===== src/rtl/regfile_pkg.sv =====
// Shared types and constants for the register-file writeback arbiter.
package regfile_pkg;

  localparam logic [4:0]  XZR_ADDR  = 5'd31;
  localparam int unsigned WB_DATA_W = 64;

  typedef enum logic [0:0] {
    NORMAL,
    STALL
  } arb_state_t;

  typedef struct packed {
    logic [4:0]           addr;
    logic [WB_DATA_W-1:0] data;
  } wb_req_t;

endpackage


===== src/rtl/wb_fifo.sv =====
// Synchronous FIFO of writeback requests; head is valid whenever count is non-zero.
module wb_fifo
  import regfile_pkg::*;
#(
  parameter int unsigned DEPTH = 2
) (
  input  logic                   clk,
  input  logic                   reset_n,
  input  logic                   push,
  input  wb_req_t                push_req,
  input  logic                   pop,
  output wb_req_t                head,
  output logic [$clog2(DEPTH):0] count
);

  localparam int unsigned PtrW = $clog2(DEPTH);
  localparam int unsigned CntW = PtrW + 1;

  wb_req_t         mem [DEPTH];
  logic [PtrW-1:0] wptr_q, rptr_q;
  logic [CntW-1:0] count_q;
  logic            push_ok, pop_ok;

  assign push_ok = push && (count_q != CntW'(DEPTH));
  assign pop_ok  = pop && (count_q != '0);

  always_ff @(posedge clk or negedge reset_n) begin
    if (!reset_n) begin
      wptr_q  <= '0;
      rptr_q  <= '0;
      count_q <= '0;
    end else begin
      if (push_ok) wptr_q <= wptr_q + 1'b1;
      if (pop_ok)  rptr_q <= rptr_q + 1'b1;
      case ({push_ok, pop_ok})
        2'b10:   count_q <= count_q + 1'b1;
        2'b01:   count_q <= count_q - 1'b1;
        default: count_q <= count_q;
      endcase
    end
  end

  // Storage needs no reset; occupancy gates every read.
  always_ff @(posedge clk) begin
    if (push_ok) mem[wptr_q] <= push_req;
  end

  assign head  = mem[rptr_q];
  assign count = count_q;

endmodule


===== src/rtl/regfile_wb_arbiter.sv =====
// Arbitrates the register-file write port between pipeline writeback (A, priority)
// and a queued side unit (B), with a starvation-triggered pipeline stall.
module regfile_wb_arbiter
  import regfile_pkg::*;
#(
  parameter int unsigned DATA_W       = 64,
  parameter int unsigned FIFO_DEPTH   = 2,
  parameter int unsigned STARVE_LIMIT = 4
) (
  input  logic                        clk,
  input  logic                        reset_n,
  input  logic                        a_wr_en,
  input  logic [4:0]                  a_wr_addr,
  input  logic [DATA_W-1:0]           a_wr_data,
  input  logic                        b_valid,
  output logic                        b_ready,
  input  logic [4:0]                  b_addr,
  input  logic [DATA_W-1:0]           b_data,
  output logic                        stall_req,
  output logic                        rf_wr_en,
  output logic [4:0]                  rf_wr_addr,
  output logic [DATA_W-1:0]           rf_wr_data,
  output logic [$clog2(FIFO_DEPTH):0] b_pending,
  output logic                        proto_err
);

  localparam int unsigned OccW = $clog2(FIFO_DEPTH) + 1;
  localparam int unsigned CntW = $clog2(STARVE_LIMIT + 1);

  arb_state_t      state_q, state_d;
  logic [CntW-1:0] cnt_q, cnt_d;
  logic [OccW-1:0] occ, occ_next;
  wb_req_t         push_req, head;
  logic            push, pop, fifo_empty, a_valid, a_win;
  logic            wr_en_d;
  logic [4:0]      wr_addr_d;
  logic [DATA_W-1:0] wr_data_d;

  assign push          = b_valid && b_ready;
  assign push_req.addr = b_addr;
  assign push_req.data = WB_DATA_W'(b_data);
  assign fifo_empty    = (occ == '0);
  assign a_valid       = a_wr_en && (a_wr_addr != XZR_ADDR);
  assign occ_next      = occ + OccW'(push) - OccW'(pop);

  wb_fifo #(
    .DEPTH (FIFO_DEPTH)
  ) u_fifo (
    .clk      (clk),
    .reset_n  (reset_n),
    .push     (push),
    .push_req (push_req),
    .pop      (pop),
    .head     (head),
    .count    (occ)
  );

  always_comb begin
    state_d   = state_q;
    pop       = 1'b0;
    a_win     = 1'b0;
    wr_en_d   = 1'b0;
    wr_addr_d = rf_wr_addr;
    wr_data_d = rf_wr_data;
    unique case (state_q)
      NORMAL: begin
        if (a_valid) begin
          a_win     = 1'b1;
          wr_en_d   = 1'b1;
          wr_addr_d = a_wr_addr;
          wr_data_d = a_wr_data;
        end else if (!fifo_empty) begin
          pop = 1'b1;
        end
      end
      STALL: begin
        // A is ignored here; a request in this state only flags proto_err.
        pop     = !fifo_empty;
        state_d = NORMAL;
      end
      default: state_d = NORMAL;
    endcase

    // XZR entries are popped but never reach the register file.
    if (pop && (head.addr != XZR_ADDR)) begin
      wr_en_d   = 1'b1;
      wr_addr_d = head.addr;
      wr_data_d = DATA_W'(head.data);
    end

    cnt_d = cnt_q;
    if (pop || fifo_empty) cnt_d = '0;
    else if (a_win)        cnt_d = cnt_q + 1'b1;

    if ((state_q == NORMAL) && (cnt_d == CntW'(STARVE_LIMIT))) state_d = STALL;
  end

  always_ff @(posedge clk or negedge reset_n) begin
    if (!reset_n) begin
      state_q    <= NORMAL;
      cnt_q      <= '0;
      rf_wr_en   <= 1'b0;
      rf_wr_addr <= '0;
      rf_wr_data <= '0;
      stall_req  <= 1'b0;
      b_ready    <= 1'b0;
      proto_err  <= 1'b0;
    end else begin
      state_q    <= state_d;
      cnt_q      <= cnt_d;
      rf_wr_en   <= wr_en_d;
      rf_wr_addr <= wr_addr_d;
      rf_wr_data <= wr_data_d;
      stall_req  <= (state_d == STALL);
      b_ready    <= (occ_next < OccW'(FIFO_DEPTH));
      if (a_wr_en && stall_req) proto_err <= 1'b1;
    end
  end

  assign b_pending = occ;

endmodule


===== config.mk =====
export PLATFORM = asap7
export DESIGN_NAME = regfile_wb_arbiter
export DESIGN_NICKNAME = d
export VERILOG_FILES = /design/src/rtl/regfile_pkg.sv /design/src/rtl/wb_fifo.sv /design/src/rtl/regfile_wb_arbiter.sv
export SDC_FILE = /design/constraint.sdc
export NUM_CORES = 1
export LEC_CHECK = 0
export BUFFER_PORTS_ARGS = -buffer_cell BUFx4_ASAP7_75t_R
export CAP_MARGIN = 20
export CORE_UTILIZATION = 50
export CORNER = WC
export CTS_CLUSTER_SIZE = 25
export DETAILED_ROUTE_END_ITERATION = 7
export GPL_TIMING_DRIVEN = 0
export PLACE_DENSITY = 0.74
export SLEW_MARGIN = 20
export SYNTH_ARGS = -nofsm -noshare
export SYNTH_HDL_FRONTEND = slang
export SYNTH_SLANG_ARGS = --single-unit

===== constraint.sdc =====
# times in ps, capacitances in fF
create_clock -name clk -period 537 [get_ports clk]
set_input_delay 26.85 -clock clk [delete_from_list [all_inputs] [get_ports clk]]
set_output_delay 26.85 -clock clk [all_outputs]
set_load 10 [all_outputs]

==> run metrics, run 1 <==
Hold Crit Class=input pin to register; vias per cell=6.31; via count=12200; LEAKAGE=2.37 uW; Crit. End Element=register; Synth area leader=DFFHQNx1; Overflow after GRT=0; #FFs+latches synth=218; first-pass GRT wire length=5580 um; design area=210 um^2; FF-to-FF path depth=9; Detail Route Antenna Nets=0; hold path endpoint=rf_wr_data[21]$_DFFE_PN0P_; cells after synthesis=1095; unrepaired setup endpoints after global routing=no; largest net degree at the start of global routing=81; routed wire length=3610 um; yosys warns=1; Avg Cell Area, Syn=0.134 um^2; area occupied by multi-input gates=65.2 um^2; Final Core Density=72.2%; Post-synth top flop=DFFHQNx1; Initial Utilization=50.4%; most frequent cell after synthesis=AO21x1; Startpoint Class=register; layout cell share with drive strength beyond 1=50.8%; I/O Pins=217; Crit Reg-Reg Endpoint=rf_wr_addr[3]$_DFFE_PN0P_; Die Ht=19.1 um; nets@finish=1929; Core Footprint=290 um^2; Synth top area share=27.5%; placed cell areas=175 um^2; status=complete, no violations; Hold Crit Start=a_wr_data[21]; Max Slew Vio Count=0; Final HPWL DP=2330 um; pwr dens=12100 mW/mm^2; drt pass-1 iters=4; WHS Path Cells=6; Max clock buf depth=3; Chip Width=19.1 um; drt wl/cell=1.87 um; clk root buf=BUFx4; top post-synthesis cells by area=DFFHQNx1, DFFASRHQNx1, AO21x1, NOR2x1, AND2x2; Peak Freq=2120 MHz; gr busiest metal=M2; endpoints failing setup=0; Post-CTS Setup Inserts=0; leading post-synthesis cells by instance count=AO21x1, NOR2x1, DFFHQNx1, AND2x2; CTS tree=built; Num CTS Buffers=27; setup_tns=0 ps; FF+latch area=70.6 um^2; final clock skew=11.1 ps; WS Path Type=register to register; DR iter-0 viols=170; Crit Path Max Fanout=10; area grow syn2layout=43.3%; post-synthesis sequential area ratio=48.3%; Skew-Pair Late Insertion Delay=143 ps; Min Clock Period, post-route=472 ps; M3 Use GR=24.7%; RePlAce Congestion=0.534; Max-cap violations=0; final hold violations=0; GRT Total Usage=11.6%; GR Util M4=2.74%; clock slew at reported path FFs=24 ps; H-tree levels=1; critical path arrival=578 ps; final worst path period share=88.0%; die area=365 um^2; post-route DRC violation count=0; M2 usage=26.2%; async set-reset flop share out of synthesis=36.7%; Tot Pwr=2530 uW; # diodes=0; Reg-to-Reg Start=u_fifo.rptr_q$_DFFE_PN0P_; Worst Tran Pin Value=175 ps; number of global-route vias before repair=11600; Buffers on Ports=216; Slew HR=45.4%; # fillers=1408; Rows=63; VDD IR-drop max=0.00600 V; worst path required time=643 ps; CTS Sinks=218; R2R setup slack=65 ps; Mapped Area=146 um^2; Yosys cell types=34
-- flip-flops by register name, summed over array words and instances (netlist names) --
| register | cells |
|---|---|
| b_ready | 1 |
| cnt_q | 3 |
| proto_err | 1 |
| rf_wr_addr | 5 |
| rf_wr_data | 64 |
| rf_wr_en | 1 |
| state_q | 1 |
| u_fifo.count | 2 |
| u_fifo.mem | 138 |
| u_fifo.rptr_q | 1 |
| u_fifo.wptr_q | 1 |
-- cell type report --
cell class                 count  area share [%]
clock buffer                  49            3.42
buffer                        77            3.31
multi-input combinational    720            31.1
tap                          126            1.75
tie                           80            1.67
timing repair buffer         584            23.4
sequential                   218            33.7
inverter                      79            1.68
-- where the power goes --
part | total (uW) | switching [uW] | internal (uW) | leakage [uW]
sequential | 823 | 104 | 719 | 0.616
clock | 324 | 132 | 192 | 0.129
combinational | 1380 | 726 | 653 | 1.62
total | 2530 | 962 | 1560 | 2.37
-- critical path, cell delays in order (launching register included) --
cell and delay (ps):
DFFASRHQNx1 99, BUFx6f 45, OR3x1 44, OA21x2 27, OA211x2 50, BUFx6f 36, BUFx12f 34, NOR2x2 25
AO221x1 44, BUFx2 26
-- worst max-delay path by stage --
stage,startpoint,end,cells after the start
3_3_place_gp,u_fifo.rptr_q$_DFFE_PN0P_,rf_wr_data[59]$_DFFE_PN0P_,8
2_1_floorplan,b_ready$_DFF_PN0_,u_fifo.mem[0][64]$_DFFE_PP_,7
6_report,u_fifo.rptr_q$_DFFE_PN0P_,rf_wr_addr[3]$_DFFE_PN0P_,9
5_1_grt,u_fifo.rptr_q$_DFFE_PN0P_,rf_wr_addr[3]$_DFFE_PN0P_,9
3_5_place_dp,u_fifo.rptr_q$_DFFE_PN0P_,rf_wr_data[59]$_DFFE_PN0P_,8
4_1_cts,u_fifo.rptr_q$_DFFE_PN0P_,rf_wr_addr[3]$_DFFE_PN0P_,9
-- per-stage QoR --
stage	setup slack, ps	instances	hold WS, ps
floorplan	96.2	1174	-1.40
global placement	75.6	1516	77.4
detailed placement	76.4	1516	77.9
CTS	66.2	1879	-20.7
global route	54.8	1933	-0.794
finish	64.6	1933	5.76
-- layer usage --
metal	share of wire, %	wire, um	vias up
M7	0	0	-
M2	36	1300	6487
M1	-	-	4834
M3	50	1820	725
M5	3.6	129	0
M6	0	0	0
M4	10	359	149
-- cell usage in the layout (no fill, tap or decap), types with 19 or more instances in the layout --
| cell | instances |
|---|---|
| AND2x2 | 129 |
| AO21x1 | 267 |
| BUFx2 | 422 |
| BUFx3 | 19 |
| BUFx4 | 218 |
| BUFx8 | 31 |
| DFFASRHQNx1 | 80 |
| DFFHQNx1 | 138 |
| INVx1 | 77 |
| NAND2x1 | 80 |
| NOR2x1 | 139 |
| OA21x2 | 65 |
| TIEHIx1 | 80 |
-- cell families after synthesis --
group	Yosys count	share of synthesized area, %
buffers and inverters	156	7.14
and+or+nand+nor	364	21.9
AOI/OAI and AO/OA	353	22.3
DFF	218	48.3
other	1	0.0299
xor gates and xnor gates	3	0.329
-- repair_timing --
action	4_1_cts	5_1_grt
endpoints found under the setup margin	0	0
hold endpoints to repair	292	58
hold buffers	314	54
(Power assumes the default switching activity.)
==> inputs of run 2 (changes only) <==
Settings changed: SYNTH_HIERARCHICAL set to 1, SYNTH_MINIMUM_KEEP_SIZE set to 0.
==> run metrics, run 2 <==
worst path required time=642 ps (about the same); cells after synthesis=1033 (-5.7%); critical path arrival=623 ps (+45 ps); endpoints failing setup=0 (unchanged); Crit Path Max Fanout=10 (unchanged); Overflow after GRT=0 (unchanged); nets@finish=1989 (+3.1%); layout cell share with drive strength beyond 1=56.5% (+5.7 points); die area=361 um^2 (-0.98%); Startpoint Class=register; Tot Pwr=2590 uW (+2.3%); Final HPWL DP=2330 um (-0.17%); Worst Tran Pin Value=208 ps (+33.4 ps); pwr dens=11900 mW/mm^2 (-1.2%); final setup margin=18.9 ps (-45.7 ps); Rows=62 (-1.6%); async set-reset flop share out of synthesis=36.7% (unchanged); first-pass GRT wire length=5600 um (+0.30%); yosys warns=33 (+32); I/O Pins=217 (unchanged); Top reg by flops=u_fifo/mem; number of global-route vias before repair=11400 (-1.6%); vias per cell=6.45 (+2.2%); commonest non-fill, non-tap cells in the layout=BUFx2, BUFx4, INVx1; drt wl/cell=2.01 um (+7.5%); Crit Reg-Reg Endpoint=rf_wr_data[15]$_DFFE_PN0P_; GRT Total Usage=11.9% (+0.26 points); final clock skew=11.7 ps (+0.644 ps); Slew HR=35.0% (-10 points); WS Path Type=register to register; Mapped Area=145 um^2 (-1.1%); via count=12800 (+5.3%); Yosys cell types=31 (-8.8%); Skew-Pair Late Insertion Delay=143 ps (about the same); # diodes=0 (unchanged); status=complete, no violations; VDD IR-drop max=0.00527 V (-12%); Avg Cell Area, Syn=0.140 um^2 (+4.9%); clock slew at reported path FFs=23 ps (about the same); Buffers on Ports=216 (unchanged); Die Ht=19.0 um (-0.49%); largest net degree at the start of global routing=81 (unchanged); leading post-synthesis cells by instance count=INVx1, NAND2x1, DFFHQNx1, OA21x2, DFFASRHQNx1; Min Clock Period, post-route=518 ps (+45.7 ps); R2R setup slack=19 ps (-46 ps); LEAKAGE=2.42 uW (+2.1%); drt pass-1 iters=6 (+2); unrepaired setup endpoints after global routing=no; Synth area leader=DFFHQNx1; max reg flops=138 (unchanged); post-synthesis sequential area ratio=48.8% (+0.53 points); Max Slew Vio Count=0 (unchanged); #FFs+latches synth=218 (unchanged); DR iter-0 viols=304 (+79%); Chip Width=19.0 um (-0.49%); clk root buf=BUFx4; CTS Sinks=218 (unchanged); Crit. End Element=register; CTS tree=built; routed wire length=3990 um (+11%); leading registers by flop count=u_fifo/mem x138, rf_wr_data x64, rf_wr_addr x5; Peak Freq=1930 MHz (-8.8%); FF-to-FF path depth=8 (-1); Synth top area share=27.8% (+0.30 points); final worst path period share=96.5% (+8.5 points); Hold Crit Class=input pin to asynchronous set/reset pin; top post-synthesis cells by area=DFFHQNx1, DFFASRHQNx1, OA21x2, NAND2x1, AO221x1; RePlAce Congestion=0.552 (+3.3%); Post-synth top flop=DFFHQNx1; Reg-to-Reg Start=u_fifo/rptr_q$_DFFE_PN0P_; most frequent cell after synthesis=INVx1; Max clock buf depth=3 (unchanged); area grow syn2layout=50.0%; pre-CTS WS=-76.3 ps (-153 ps); most common cell after layout, fill and taps aside=BUFx2; H-tree levels=1 (unchanged); Num CTS Buffers=27 (unchanged); Detail Route Antenna Nets=0 (unchanged); Initial Utilization=51.0% (+0.58 points); Core Footprint=284 um^2 (-2.2%); Max-cap violations=0 (unchanged); final hold violations=0 (unchanged); post-route DRC violation count=0 (unchanged)
==> run 2: cell types whose count changed after synthesis, moves of 13 or more <==
cell | previous run | this run
AND2x2 | 129 | 3
AND3x1 | 5 | 70
AO21x1 | 267 | 17
AO21x2 | 0 | 60
AO221x1 | 2 | 56
AO221x2 | 0 | 13
BUFx2 | 45 | 27
INVx1 | 77 | 145
NAND2x1 | 80 | 140
NOR2x1 | 139 | 73
OA21x2 | 65 | 138
==> run 2: layout make-up <==
class                   count  area, um^2
plain buffers              72        7.99
clock buffers              48        6.75
clock inverters             1      0.0729
fillers                  1234        66.9
inverters                 147        6.49
multi-input cells         592        59.7
flip-flops and latches    218        70.6
well taps                 124        3.62
tie cells                  80        3.50
repair buffers            709        58.2
==> run 2: worst max path at each step <==
stage,cells past startpoint,to,from
2_1_floorplan,8,rf_wr_data[24]$_DFFE_PN0P_,u_fifo/rptr_q$_DFFE_PN0P_
3_3_place_gp,8,rf_wr_data[0]$_DFFE_PN0P_,u_fifo/rptr_q$_DFFE_PN0P_
3_5_place_dp,8,rf_wr_data[0]$_DFFE_PN0P_,u_fifo/rptr_q$_DFFE_PN0P_
4_1_cts,8,rf_wr_data[24]$_DFFE_PN0P_,u_fifo/rptr_q$_DFFE_PN0P_
5_1_grt,9,rf_wr_data[15]$_DFFE_PN0P_,u_fifo/rptr_q$_DFFE_PN0P_
6_report,8,rf_wr_data[15]$_DFFE_PN0P_,u_fifo/rptr_q$_DFFE_PN0P_
==> run 2: critical path: stages, from the launching register on <==
cell         delay (ps)
DFFASRHQNx1         116
BUFx3                58
OA21x2               46
AND4x1               38
AOI21x1              47
BUFx6f               57
BUFx12f              36
AND3x1               42
AO221x1              35
==> run 2: cell families after synthesis <==
family                    Yosys count  synth area share [%]
xor gates and xnor gates            4                 0.444
other                               2                0.0605
buffers and inverters             221                  9.88
and+or+nand+nor                   297                  18.1
AOI/OAI and AO/OA                 291                  22.7
DFF                               218                  48.8
==> run 2: metal layers <==
layer,vias to the layer above,track usage [%],routed length (um)
M1,4962,-,-
M2,6804,27.2,1380
M3,916,24.6,2020
M4,158,3.16,428
M5,0,3.12,163
M6,0,0,0
M7,-,0,0
==> run 2: where the power goes <==
group          total [uW]  internal (uW)  switching (uW)
clock network         313            180             132
logic                1450            705             743
registers             824            708             115
total                2590           1590             990
==> run 2: repair_timing <==
| item | 4_1_cts | 5_1_grt |
|---|---|---|
| pin swaps | 1 | 1 |
| hold buffers | 302 | 188 |
| endpoints found under the hold margin | 289 | 108 |
| setup buffers | 0 | 3 |
| setup endpoints to repair | 70 | 69 |
==> run 2: stage by stage <==
step,hold WS (ps),area [um^2],setup TNS [ps],std cells,util [%]
2_1_floorplan,-1.40,148,0,1111,-
3_3_place_gp,75.5,174,-4545,1451,61.2
3_5_place_dp,76.6,174,-4906,1451,61.2
4_1_cts,-67.5,203,-1.93,1801,71.4
5_1_grt,-3.55,217,0,1991,76.4
6_report,2.45,217,0,1991,76.4
